`config.mk`:
```
export PLATFORM = ihp-sg13g2
export DESIGN_NAME = i2c_target_responder
export DESIGN_NICKNAME = d
export VERILOG_FILES = /design/src/rtl/i2c_target_responder.sv
export SDC_FILE = /design/constraint.sdc
export NUM_CORES = 1
export LEC_CHECK = 0
export BUFFER_PORTS_ARGS = -buffer_cell sg13g2_buf_2
export CAP_MARGIN = 10
export CORE_ASPECT_RATIO = 0.7
export CORE_MARGIN = 20
export CORE_UTILIZATION = 30
export DETAILED_ROUTE_END_ITERATION = 10
export HOLD_SLACK_MARGIN = 0.12
export PLACE_DENSITY = 0.46
export SYNTH_ARGS = -nofsm -noshare
export SYNTH_HDL_FRONTEND = slang
export SYNTH_SLANG_ARGS = --single-unit
```
`constraint.sdc`:
```
create_clock -name clk -period 2.15 [get_ports clk]
set_input_delay 0.1075 -clock clk [delete_from_list [all_inputs] [get_ports clk]]
set_output_delay 0.1075 -clock clk [all_outputs]
set_load 0.02 [all_outputs]
```
`src/rtl/i2c_target_responder.sv`:
```
// rtl/i2c_target_responder.sv - I2C target: address match, register pointer, write/read byte streaming (option: I2C_GLITCH_FILTER_EN)
module i2c_target_responder #(
  parameter logic [6:0] TARGET_ADDR = 7'h77
) (
  input  logic       clk,
  input  logic       rst,
  input  logic       scl,
  input  logic       sda_in,
  output logic       sda_oe,
  output logic [3:0] state,
  output logic       busy,
  output logic       wr_en,
  output logic [7:0] wr_addr,
  output logic [7:0] wr_data,
  output logic [7:0] rd_addr,
  input  logic [7:0] rd_data
);

  typedef enum logic [3:0] {
    ST_IDLE      = 4'd0,
    ST_ADDR      = 4'd1,
    ST_ACK_ADDR  = 4'd2,
    ST_PTR       = 4'd3,
    ST_ACK_PTR   = 4'd4,
    ST_WDATA     = 4'd5,
    ST_ACK_WR    = 4'd6,
    ST_RDATA     = 4'd7,
    ST_ACK_IN    = 4'd8,
    ST_WAIT_STOP = 4'd9
  } state_t;

  state_t     cur_state, state_nxt;
  logic [3:0] bit_cnt, bit_cnt_nxt;
  logic [7:0] shift, shift_nxt;
  logic [7:0] ptr, ptr_nxt;
  logic       oe_nxt, busy_nxt, wr_en_nxt;
  logic [7:0] wr_addr_nxt, wr_data_nxt;
  logic       rw, rw_nxt;
  logic       nack, nack_nxt;

  // Synchronised bus lines; reset to the idle-high level so leaving reset makes no edge
  logic [1:0] scl_sync, sda_sync;
  logic       scl_c, sda_c;
  logic       scl_q, sda_q;

  // Two-flop synchronisers for the asynchronous bus inputs
  always_ff @(posedge clk or negedge rst) begin
    if (!rst) begin
      scl_sync <= 2'b11;
      sda_sync <= 2'b11;
    end else begin
      scl_sync <= {scl_sync[0], scl};
      sda_sync <= {sda_sync[0], sda_in};
    end
  end

`ifdef I2C_GLITCH_FILTER_EN
  // Majority of the current synced sample and the two before it: a 1-clk pulse never
  // wins a vote, a real level change wins one clock after it appears
  logic [1:0] scl_hist, sda_hist;

  // History of the synchronised samples feeding the majority vote
  always_ff @(posedge clk or negedge rst) begin
    if (!rst) begin
      scl_hist <= 2'b11;
      sda_hist <= 2'b11;
    end else begin
      scl_hist <= {scl_hist[0], scl_sync[1]};
      sda_hist <= {sda_hist[0], sda_sync[1]};
    end
  end

  assign scl_c = (scl_sync[1] & scl_hist[0]) | (scl_sync[1] & scl_hist[1]) | (scl_hist[0] & scl_hist[1]);
  assign sda_c = (sda_sync[1] & sda_hist[0]) | (sda_sync[1] & sda_hist[1]) | (sda_hist[0] & sda_hist[1]);
`else
  assign scl_c = scl_sync[1];
  assign sda_c = sda_sync[1];
`endif

  // Previous conditioned levels for edge detection
  always_ff @(posedge clk or negedge rst) begin
    if (!rst) begin
      scl_q <= 1'b1;
      sda_q <= 1'b1;
    end else begin
      scl_q <= scl_c;
      sda_q <= sda_c;
    end
  end

  logic scl_rise, scl_fall, start_det, stop_det, byte_done;
  assign scl_rise  = scl_c & ~scl_q;
  assign scl_fall  = ~scl_c & scl_q;
  // SDA moving while SCL has been high for at least one sample is a bus condition, not data
  assign start_det = ~sda_c & sda_q & scl_c & scl_q;
  assign stop_det  = sda_c & ~sda_q & scl_c & scl_q;
  // The falling edge that ends the 8th bit of a byte
  assign byte_done = scl_fall && (bit_cnt == 4'd8);

  assign state   = cur_state;
  assign rd_addr = ptr;

  // State, datapath and output registers; reset releases SDA immediately
  always_ff @(posedge clk or negedge rst) begin
    if (!rst) begin
      cur_state <= ST_IDLE;
      bit_cnt   <= 4'd0;
      shift     <= 8'h00;
      ptr       <= 8'h00;
      sda_oe    <= 1'b0;
      busy      <= 1'b0;
      wr_en     <= 1'b0;
      wr_addr   <= 8'h00;
      wr_data   <= 8'h00;
      rw        <= 1'b0;
      nack      <= 1'b0;
    end else begin
      cur_state <= state_nxt;
      bit_cnt   <= bit_cnt_nxt;
      shift     <= shift_nxt;
      ptr       <= ptr_nxt;
      sda_oe    <= oe_nxt;
      busy      <= busy_nxt;
      wr_en     <= wr_en_nxt;
      wr_addr   <= wr_addr_nxt;
      wr_data   <= wr_data_nxt;
      rw        <= rw_nxt;
      nack      <= nack_nxt;
    end
  end

  // Next-state and output decode; STOP and START take priority over bit handling
  always_comb begin
    state_nxt   = cur_state;
    bit_cnt_nxt = bit_cnt;
    shift_nxt   = shift;
    ptr_nxt     = ptr;
    oe_nxt      = sda_oe;
    busy_nxt    = busy;
    wr_en_nxt   = 1'b0;
    wr_addr_nxt = wr_addr;
    wr_data_nxt = wr_data;
    rw_nxt      = rw;
    nack_nxt    = nack;

    if (stop_det) begin
      state_nxt   = ST_IDLE;
      oe_nxt      = 1'b0;
      busy_nxt    = 1'b0;
      bit_cnt_nxt = 4'd0;
    end else if (start_det) begin
      state_nxt   = ST_ADDR;
      oe_nxt      = 1'b0;
      bit_cnt_nxt = 4'd0;
    end else begin
      case (cur_state)
        ST_ADDR, ST_PTR, ST_WDATA: begin
          if (scl_rise && bit_cnt < 4'd8) begin
            shift_nxt   = {shift[6:0], sda_c};
            bit_cnt_nxt = bit_cnt + 4'd1;
          end else if (byte_done) begin
            if (cur_state == ST_ADDR) begin
              if (shift[7:1] == TARGET_ADDR) begin
                state_nxt = ST_ACK_ADDR;
                oe_nxt    = 1'b1;
                busy_nxt  = 1'b1;
                rw_nxt    = shift[0];
              end else begin
                state_nxt = ST_WAIT_STOP;
              end
            end else if (cur_state == ST_PTR) begin
              state_nxt = ST_ACK_PTR;
              ptr_nxt   = shift;
              oe_nxt    = 1'b1;
            end else begin
              state_nxt = ST_ACK_WR;
              oe_nxt    = 1'b1;
            end
          end
        end
        ST_ACK_ADDR: begin
          if (scl_fall) begin
            bit_cnt_nxt = 4'd0;
            if (rw) begin
              state_nxt = ST_RDATA;
              shift_nxt = rd_data;
              oe_nxt    = ~rd_data[7];
            end else begin
              state_nxt = ST_PTR;
              oe_nxt    = 1'b0;
            end
          end
        end
        ST_ACK_PTR: begin
          if (scl_fall) begin
            state_nxt   = ST_WDATA;
            oe_nxt      = 1'b0;
            bit_cnt_nxt = 4'd0;
          end
        end
        ST_ACK_WR: begin
          if (scl_fall) begin
            state_nxt   = ST_WDATA;
            oe_nxt      = 1'b0;
            bit_cnt_nxt = 4'd0;
            wr_en_nxt   = 1'b1;
            wr_addr_nxt = ptr;
            wr_data_nxt = shift;
            ptr_nxt     = ptr + 8'd1;
          end
        end
        ST_RDATA: begin
          if (scl_rise && bit_cnt < 4'd8) begin
            bit_cnt_nxt = bit_cnt + 4'd1;
          end else if (byte_done) begin
            // Advance the pointer as the byte completes so rd_data for the next
            // address has settled before the reload on the ACK clock's fall
            state_nxt = ST_ACK_IN;
            oe_nxt    = 1'b0;
            ptr_nxt   = ptr + 8'd1;
          end else if (scl_fall && bit_cnt != 4'd0) begin
            oe_nxt    = ~shift[6];
            shift_nxt = {shift[6:0], 1'b0};
          end
        end
        ST_ACK_IN: begin
          if (scl_rise && bit_cnt == 4'd8) begin
            nack_nxt    = sda_c;
            bit_cnt_nxt = 4'd9;
          end else if (scl_fall && bit_cnt == 4'd9) begin
            bit_cnt_nxt = 4'd0;
            if (nack) begin
              state_nxt = ST_WAIT_STOP;
              oe_nxt    = 1'b0;
            end else begin
              state_nxt = ST_RDATA;
              shift_nxt = rd_data;
              oe_nxt    = ~rd_data[7];
            end
          end
        end
        default: begin
        end
      endcase
    end
  end

endmodule

```
# Yosys cells after proc, flatten, opt, wreduce, memory -nomap -nowiden
# Index checks and enable logic that the tools add are counted.
# W data, S select, Z words.
# word_totals
inputBits,12
ff_bits,51
word_cells,170
# classes
add_sub_neg,2
n_eq_ne,41
n_lt_le_gt_ge,1
n_bitwise,17
reduce_logical,27
muxes,67
# op_table
cell,count
$mux W8,16
$mux W4,19
$ne A2 B2 Y1 const B,16
$pmux W8 S4,1
$ne A4 B4 Y1 const B,7
$mux W1,25
$pmux W8 S3,1
$pmux W4 S5,1
$reduce_and A10 Y1,2
$eq A4 B3 Y1 const B,4
$ne A5 B5 Y1 const B,3
$eq A4 B4 Y1 const B,3
$ne A4 B1 Y1 const B,3
$pmux W4 S3,1
$reduce_and A12 Y1,1
$reduce_and A4 Y1,3
$not A1 Y1,9
$reduce_and A9 Y1,1
$add A8 B1 Y8 const B,1
$and A1 B1 Y1,8
$eq A4 B2 Y1 const B,2
$reduce_bool A2 Y1,4
$reduce_bool A4 Y1,2
$eq A7 B7 Y1 const B,1
other kinds (16),21

# Logic depth before layout (Yosys ltp)
# Gate-level depths: netlist of run 1.
# logic_depth
ltp_word,9
mapped_depth,9
ltp_nobuf,6

# Worst setup path before layout of run 1
# No wires, ideal clock.
# synth_path
path_type,reg2reg
from,reg cur_state[3] (netlist: state[3])
to,reg wr_addr[0]
slack_ps,869
t_arrival_ps,1158
path_stages_with_launch,7
required_ps,2027
path_cell_list,dfrbpq_1 buf_8 nor2b_2 nand2_2 nor3_2 buf_8 mux2_1
# synth_via
elab_chain_cells,2
# synth_rtl
item,line_no,text
"start, declared",32,"state_t cur_state, state_nxt;"
"start signal, assigned",118,cur_state <= state_nxt;
$eq A4 B3 Y1,156,case (cur_state)
$reduce_and A4 Y1 (no line),--,
"end signal, assigned",125,wr_addr <= wr_addr_nxt;
"end, declared",13,"output logic [7:0] wr_addr,"
# Every way passes these cells.
# A chain may end at the register's enable or synchronous reset.

# Worst setup path after layout of run 1
# layout_path
from,reg cur_state[1] (netlist: state[1])
to,reg wr_data[7]
# layout_via
elab_chain_cells,2
# layout_rtl
item,line_no,text
$eq A4 B3 Y1,156,
$reduce_and A4 Y1 (no line),--,
"end signal, assigned",126,wr_data <= wr_data_nxt;
"end, declared",14,"output logic [7:0] wr_data,"
# Every way passes these cells.

==> results_dict.tcl, run 1 <==
set metrics [dict create \
    cp_max_fo 8 \
    critPathArrivalTime_ps 1660 \
    setup_viol 0 \
    crit_required_ps 2210 \
    rsz0062_at_grt "false" \
    dp.cells 334 \
    place_hpwl_um 7938 \
    end_kind "flip-flop" \
    whs_ps 175.9 \
    hp-class "input pin to asynchronous set/reset pin" \
    synth_cells 279 \
    ir_worst_vdd_mv 4.036 \
    io_buffers 42 \
    yosysWarnings 1 \
    vias 2283 \
    seqCellArea_mm2 0.002498 \
    cts_buffers 9 \
    route.metal4.wl_um 147 \
    tightest_slew_ps 605.2 \
    final_cells 350 \
    grt_pass1_vias 2446 \
    antenna_found_initial 0 \
    grt_max_degree 9 \
    synthesis.nets 291 \
    clock_skew_ps 3.019 \
    crit_type "flip-flop to flip-flop" \
    via_per_inst 6.523 \
    clk_path_buf_depth 2 \
    drtPass1Iterations 4 \
    n_fill_cell 1035 \
    rows 27 \
    drt_iter0_drc 134 \
    power_density_mw_per_mm2 657.6 \
    antenna_left 0 \
    start_util_pct 31.77 \
    cp-start-kind "flip-flop" \
    cts_tree "done" \
    clkSlewWorstSetupHoldPaths_ps 30 \
    clock_sinks 51 \
    clk_latency_ps 180 \
    overflow 0 \
    area_growth_pct 13.99 \
    power_leakage_uw 0.6469 \
    cts-root-buf "buf_8" \
    nWellTaps 0 \
    cts-htree-levels 3 \
    netlist_area_mm2 0.004981 \
    placed_area_mm2 0.005405 \
    ios 43 \
    multi_input_area_mm2 0.002252 \
    setup_tns_ps 0 \
    seq_area_frac_synth_pct 50.17 \
    relSlewSlack_pct 75.86 \
    layout.nets 359 \
    report.power.total_uw 3734 \
    avgSynthCellArea_um2 17.85 \
    drv_fanout 0 \
    metal3RoutedLength_um 5579 \
    drive_above_1_share_pct 16.29 \
    wl_metal2_um 4629 \
    clock.fmax_mhz 622.1 \
    slew_viol_final 0 \
    grt_usage_pct 4.984 \
    synth_top_area_share_pct 50.17 \
    core_area_mm2 0.01568 \
    wirelength_um 10360 \
    outcome "completed" \
    hold_viol 0 \
    fin_area_mm2 0.005677 \
    period_minus_slack_ps 1607 \
    synth_top_area_cell "dfrbpq_1" \
    antenna_cells 0 \
    avgRoutedWirePerCell_um 29.59 \
    grt_pass1_wl_um 15900 \
    cts_setup_buffers 0 \
    gp_congestion 0.4865 \
    period_share_pct 74.77 \
    yosys-top-cells-area "dfrbpq_1 (50%), mux2_1 (13%), o21ai_1 (5.6%)" \
    maxCapViolations 0 \
    die_x_um 194 \
    synth-seq-cells 51 \
    die_y_um 147.8 \
    drc 0 \
    ys_types 33 \
    dieArea_mm2 0.02867 \
]
[path summary, 6_finish.rpt]
check / start / to / slack [ps] / cells after the start
setup reg to reg: state[1] / wr_data[7] / 540 / 6
setup / recovery: state[1] / wr_data[7] / 540 / 6
hold reg to reg: sda_sync[0] / sda_sync[1] / 190 / 0
max in group asynchronous: rst / rd_addr[6] / 1340 / 4
min in group clk: sda_sync[0] / sda_sync[1] / 190 / 0
hold / removal: rst / rd_addr[1] / 180 / 1
[synth_stat cells]
library cell / instances
a21o_1: 6
a21oi_1: 14
a221oi_1: 5
a22oi_1: 10
and2_1: 7
and3_1: 2
and4_1: 2
buf_1: 6
buf_2: 6
buf_4: 1
buf_8: 2
dfrbpq_1: 51
inv_1: 13
mux2_1: 37
nand2_1: 19
nand2_2: 1
nand2b_1: 6
nand2b_2: 1
nand3_1: 13
nand3b_1: 4
nand4_1: 3
nor2_1: 14
nor2_2: 1
nor2b_1: 3
nor2b_2: 2
nor3_1: 6
nor3_2: 1
nor4_1: 2
o21ai_1: 31
or2_1: 4
or3_1: 2
or4_1: 3
xor2_1: 1
[layout make-up]
| type | count | area share, % |
|---|---|---|
| Timing Repair Buffer | 72 | 10.87 |
| Clock inverter | 5 | 0.4794 |
| Sequential cell | 51 | 44.01 |
| Multi-Input combinational cell | 200 | 39.66 |
| Clock buffer | 9 | 3.739 |
| Inverter | 13 | 1.246 |
[kinds of logic (layout without fill, tap and decap cells)]
| kind of cell | after synthesis | in the layout | share of synthesized area, % |
|---|---|---|---|
| multiplexers | 37 | 37 | 13.48 |
| XOR/XNOR | 1 | 1 | 0.2915 |
| AND/OR/NAND/NOR | 96 | 96 | 18.07 |
| buffers and inverters | 28 | 99 | 4.627 |
| AO/OA/AOI/OAI | 66 | 66 | 13.36 |
| flip-flops | 51 | 51 | 50.17 |
[power by group]
part / switching [uW] / internal (uW) / total [uW]
registers: 209 / 1720 / 1930
logic: 662 / 581 / 1240
clock network: 243 / 315 / 559
[timing repair]
item	in CTS	in global routing
endpoints found under the hold margin	2	0
resized for setup	0	0
hold buffers	2	0
[state kept, by name (all words and copies together) (netlist names)]
signal    cells
nack          1
shift         8
sda_oe        1
wr_addr       8
busy          1
rw            1
wr_data       8
bit_cnt       4
state         4
sda_sync      2
sda_q         1
scl_sync      2
rd_addr       8
wr_en         1
scl_q         1
[through the flow]
stage / utilization (%) / setup WS (ps)
after floorplan: - / 869.0
after global placement: 34.48 / 536.4
after detailed placement: 34.48 / 547.5
after CTS: 36.22 / 531.7
after global routing: 36.22 / 462.6
final: 36.22 / 542.5
[routing by layer]
metal / up-vias / track usage (%) / part of all wire (%)
Metal3: 48 / 9.814 / 54
Metal5: - / 0 / 0.0097
Metal2: 1049 / 10.04 / 45
Metal4: 2 / 0.04677 / 1.4
Metal1: 1184 / - / -
[cells in the final DEF, fill, tap and decap left out, types with 2 or more instances in the layout]
cell type,n
nand2b_1,6
nor2b_2,2
and3_1,2
buf_2,42
or4_1,3
dlygate4sd3_1,2
nand2_1,19
or3_1,2
and4_1,2
and2_1,7
nor2_1,14
a21o_1,6
nor3_1,6
nand3_1,13
a22oi_1,10
nand4_1,3
dfrbpq_1,51
inv_1,18
nor4_1,2
o21ai_1,31
a21oi_1,14
mux2_1,37
a221oi_1,5
or2_1,4
buf_1,28
nor2b_1,3
nand3b_1,4
buf_8,9
[critical path, stage by stage (launching register included)]
cell and delay [ps]:
dfrbpq_1 270, buf_1 180, nor2b_2 200, nand2_2 120
nor3_2 210, buf_1 280, mux2_1 230
Power figures use the tool's default switching activity.
==> run 2, diff against run 1 <==
Settings changed: PLACE_DENSITY 0.46 to 0.47.
Clock period 2.15 ns to 1.4 ns, I/O delays scaled along.
==> run 2 against run 1 <==
Count of clock-buffer cells in the layout unchanged. Wire length increased by 2.2%. Sequential power rose by 50%. Maximum frequency grew 23%. Global-route usage up 0.065 points. Core utilization up 1.7 points. Cell count grew 8.6%. Combinational power increased by 70%. Non-clock buffer count up 30. Critical path type unchanged. Largest cell class unchanged. Largest power group unchanged. Highest routed layer is now Metal4.
==> results_dict.tcl, run 2 (synthesis gave the netlist of run 1 again) <==
set metrics [dict create \
    period_share_pct 93.56 \
    crit_type "flip-flop to flip-flop" \
    overflow 0 \
    clock_sinks 51 \
    cts-htree-levels 3 \
    reg2reg_depth 6 \
    start_util_pct 31.77 \
    cts_buffers 9 \
    clk_latency_ps 180 \
    die_y_um 147.8 \
    gp_congestion 0.4860 \
    reg2reg_from "bit_cnt[0]" \
    cts_tree "done" \
    cp_max_fo 5 \
    wl_metal2_um 4687 \
    drtPass1Iterations 4 \
    clock_skew_ps 4.616 \
    nWellTaps 0 \
    cp-start-kind "flip-flop" \
    cpPeakStageDelay_ps 250 \
    final_cell_mix "buf_2 (51), dfrbpq_1 (50), buf_1 (47), mux2_1 (37), o21ai_1 (31)" \
    relSlewSlack_pct 90.40 \
    area_growth_pct 19.42 \
    rows 27 \
    die_x_um 194 \
    vias 2373 \
    critPathArrivalTime_ps 1370 \
    clock_power_share_pct 14.7 \
    io_buffers 42 \
    cts-root-buf "buf_8" \
    place_hpwl_um 8295 \
    antenna_left 0 \
    power_frac_seq_pct 49.4 \
    clk_path_buf_depth 2 \
    cp-startpoint "bit_cnt[0]" \
    hp-class "input pin to asynchronous set/reset pin" \
    grt_pass1_vias 2552 \
    avgRoutedWirePerCell_um 27.85 \
    utilization_pct 37.94 \
    outcome "completed" \
    pwr-share-comb_pct 35.9 \
    power_density_mw_per_mm2 986.6 \
    clock.fmax_mhz 763.5 \
    setup_viol 0 \
    grt_pass1_wl_um 16150 \
    antenna_found_initial 0 \
    via_per_inst 6.245 \
    grt_max_degree 9 \
    power_leakage_uw 0.6361 \
    route.metal4.wl_um 121 \
    layout.nets 389 \
    path_cells "buf_1, or4_1, a221oi_1, or2_1, a22oi_1, mux2_1" \
    setup_tns_ps 0 \
    metal3RoutedLength_um 5772 \
    wirelength_um 10580 \
    grt_usage_pct 5.049 \
    crit_required_ps 1460 \
    maxCapViolations 0 \
    period_minus_slack_ps 1310 \
    core_area_mm2 0.01568 \
    dieArea_mm2 0.02867 \
    end_kind "flip-flop" \
    drv_fanout 0 \
    slew_viol_final 0 \
    p_sw_uw 1749 \
    drc 0 \
    drt_iter0_drc 131 \
    top_layer "Metal4" \
    cp_slowest_cell "or4_1" \
    clkSlewWorstSetupHoldPaths_ps 30 \
    p_sw_share_pct 29.80 \
    antenna_cells 0 \
    ir_worst_vdd_mv 9.887 \
    drive_above_1_share_pct 18.68 \
    final_common_cell "buf_2" \
    tightest_slew_ps 240.6 \
    ios 43 \
    hold_viol 0 \
    power.internal_uw 4119 \
]
-- run 2: cell count changes in the layout (fill, tap and decap cells not counted), sizes merged --
cell  before  now
buf       79  109
-- run 2: layout make-up --
type | instances | area (um^2)
multi-input cells | 200 | 2263
fillers | 1009 | 9729
inverters | 13 | 70.76
clock inverters | 5 | 27.22
repair buffers | 102 | 874.5
clock buffers | 9 | 212.3
flip-flops and latches | 51 | 2500
-- run 2: repair_timing --
action | in CTS | in global routing
hold buffers | 2 | 0
resized for setup | 1 | 3
setup buffers | 1 | 7
pin swaps | 1 | 6
endpoints found under the setup margin | 1 | 2
endpoints found under the hold margin | 2 | 0
-- run 2: final timing paths --
kind,to,slack (ps)
worst max-delay path,state[0],90
worst min-delay path,wr_data[0],140
min in group clk,shift[2],170
worst min register to register,scl_sync[1],190
worst max register to register,state[0],90
max in group asynchronous,state[1],860
-- run 2: metal layers --
metal,vias up,GRT usage [%]
Metal5,-,0
Metal4,0,0
Metal3,32,10.02
Metal2,1103,10.12
Metal1,1238,-
-- run 2: worst max-delay path: cells and delay by family (launching register included) --
| family | cells | cell delay [ps] |
|---|---|---|
| AO/OA/AOI/OAI | 2 | 360 |
| multiplexers | 1 | 140 |
| flip-flops | 1 | 200 |
| AND/OR/NAND/NOR | 2 | 380 |
| buffers and inverters | 1 | 110 |
-- run 2: power groups by stage --
stage | clock network [uW] | registers [uW] | logic, uW
3_3_place_gp | 0 | 2930 | 2090
4_1_cts | 879 | 2920 | 2100
6_report | 863 | 2900 | 2110
5_1_grt | 936 | 2950 | 2310
2_1_floorplan | 0 | 3050 | 1220
3_5_place_dp | 0 | 2930 | 2080
-- run 2: through the flow --
step                area [um^2]  std cells  hold WS [ps]  power, uW  worst slack (ps)
finish                     5948        380         143.9       5868             90.18
global route               5948        380         129.6       6192            -15.18
CTS                        5884        373         140.2       5894             19.46
detailed placement         5603        356         181.2       5009            -23.60
global placement           5603        356         180.5       5025            -53.51
floorplan                  4981        279         120.8       4264             119.0
==> run 3, diff against run 2 <==
Settings changed: CAP_MARGIN 10 to 40, CORE_UTILIZATION 30 to 45, PLACE_DENSITY 0.47 to 0.67.
==> run 3 against run 2 <==
Clock power shrank 34%. Die area shrank 26%. Clock skew grew 5.7 ps. Maximum frequency grew 1.1%. Register-to-register slack is essentially flat. Critical endpoint unchanged.
==> results_dict.tcl, run 3 (synthesis gave the netlist of run 1 again) <==
set metrics [dict create \
    outcome "completed" \
    via_per_inst 6.330 \
    seqCellArea_mm2 0.002500 \
    overflow 0 \
    power_frac_seq_pct 53.0 \
    path_cells "nand2b_2, or4_1, a221oi_1, or2_1, a22oi_1, mux2_1" \
    cpPeakStageDelay_ps 270 \
    cts-htree-levels 3 \
    multi_input_area_mm2 0.002264 \
    rows 22 \
    reg2reg_from "bit_cnt[2]" \
    hold_viol 0 \
    ir_worst_vdd_mv 15.42 \
    p_sw_share_pct 30.33 \
    clk_latency_ps 240 \
    r2r-end "state[0]" \
    antenna_cells 0 \
    grt_usage_pct 6.314 \
    power.internal_uw 3839 \
    reg2reg_setup_slack_ps 100 \
    clock_power_share_pct 10.4 \
    die_x_um 165.7 \
    layout.nets 379 \
    end_kind "flip-flop" \
    dieArea_mm2 0.02122 \
    reg2reg_depth 6 \
    wirelength_um 9974 \
    clock.fmax_mhz 771.8 \
    drv_fanout 0 \
    place_hpwl_um 7719 \
    tightest_slew_ps 226.5 \
    crit_required_ps 1530 \
    cts_tree "done" \
    n_fill_cell 578 \
    cp-start-kind "flip-flop" \
    critPathArrivalTime_ps 1420 \
    drtPass1Iterations 4 \
    p_sw_uw 1671 \
    period_minus_slack_ps 1296 \
    relSlewSlack_pct 90.97 \
    pwr-share-comb_pct 36.7 \
    whs_endpoint "shift[7]" \
    nWellTaps 0 \
    grt_max_degree 9 \
    whs_ps 148.6 \
    grt_pass1_wl_um 15360 \
    setup_viol 0 \
    hp-class "input pin to flip-flop" \
    cts-root-buf "buf_4" \
    vias 2342 \
    clk_path_buf_depth 2 \
    core_area_mm2 0.01042 \
    grt_pass1_vias 2480 \
    final_cell_mix "buf_2 (51), dfrbpq_1 (50), mux2_1 (37), o21ai_1 (31), buf_1 (30)" \
    clkSlewWorstSetupHoldPaths_ps 60 \
    start_util_pct 47.81 \
    cp_slowest_cell "or4_1" \
    drc 0 \
    setup_tns_ps 0 \
    power_leakage_uw 0.3163 \
    report.power.total_uw 5510 \
    cts_buffers 9 \
    rsz0062_at_grt "false" \
    ios 43 \
    final_common_cell "buf_2" \
    antenna_found_initial 0 \
    power_density_mw_per_mm2 942.0 \
    antenna_left 0 \
    crit_family "simple AND/OR/NAND/NOR gates" \
    holdPathStages 3 \
    maxCapViolations 0 \
    clock_skew_ps 10.33 \
    drt_iter0_drc 102 \
    drive_above_1_share_pct 19.19 \
    io_buffers 42 \
    clock_sinks 51 \
    critPathBufInv 0 \
    die_y_um 128.0 \
    cp_max_fo 6 \
    slew_viol_final 0 \
    gp_congestion 0.5064 \
    area_growth_pct 17.45 \
    avgRoutedWirePerCell_um 26.96 \
    period_share_pct 92.54 \
    min_from "rd_data[7]" \
    crit_type "flip-flop to flip-flop" \
]
run 3: area by class of cell:
type / count / share of cell area, %
clock buffers: 9 / 2.233
clock inverters: 5 / 0.4653
inverters: 13 / 1.210
multi-input cells: 200 / 38.71
flip-flops and latches: 51 / 42.74
repair buffers: 92 / 14.64
run 3: stage by stage:
| stage | setup WS (ps) | instances | area [um^2] | util [%] |
|---|---|---|---|---|
| global route | 19.94 | 370 | 5850 | 56.15 |
| global placement | 71.74 | 345 | 5505 | 52.84 |
| finish | 104.4 | 370 | 5850 | 56.15 |
| floorplan | 119.0 | 279 | 4981 | - |
| detailed placement | 63.91 | 345 | 5505 | 52.84 |
| CTS | 33.02 | 367 | 5793 | 55.61 |
run 3: how the worst max path moves through the flow:
stage,from,to,slack [ps],cells after the start
3_5_place_dp,shift[3],sda_oe,60,6
2_1_floorplan,state[3],wr_addr[0],120,6
4_1_cts,shift[3],sda_oe,30,6
6_report,bit_cnt[2],state[0],100,6
5_1_grt,scl_q,shift[5],20,8
3_3_place_gp,shift[3],sda_oe,70,6
run 3: metal layers:
| layer | wire (um) | GRT usage, % | vias up |
|---|---|---|---|
| Metal5 | 0 | 0 | - |
| Metal4 | 168 | 0 | 0 |
| Metal3 | 5337 | 12.09 | 40 |
| Metal2 | 4469 | 13.25 | 1081 |
| Metal1 | - | - | 1221 |
run 3: power by group through the flow:
stage	clock network [uW]	logic [uW]	registers (uW)
final	571	2020	2920
after global routing	636	2190	2960
after detailed placement	0	1970	2950
after CTS	589	2000	2920
after floorplan	0	1220	3050
after global placement	0	1960	2940
run 3: what timing repair did:
item	4_1_cts	5_1_grt
setup buffers	0	2
setup endpoints to repair	0	10
resized for setup	0	7
hold buffers	8	1
endpoints found under the hold margin	8	1
run 3: worst reg2reg max path, stage by stage (launching register included):
cell and delay, ps:
dfrbpq_1 210, nand2b_2 160, or4_1 270, a221oi_1 190, or2_1 120, a22oi_1 90, mux2_1 140
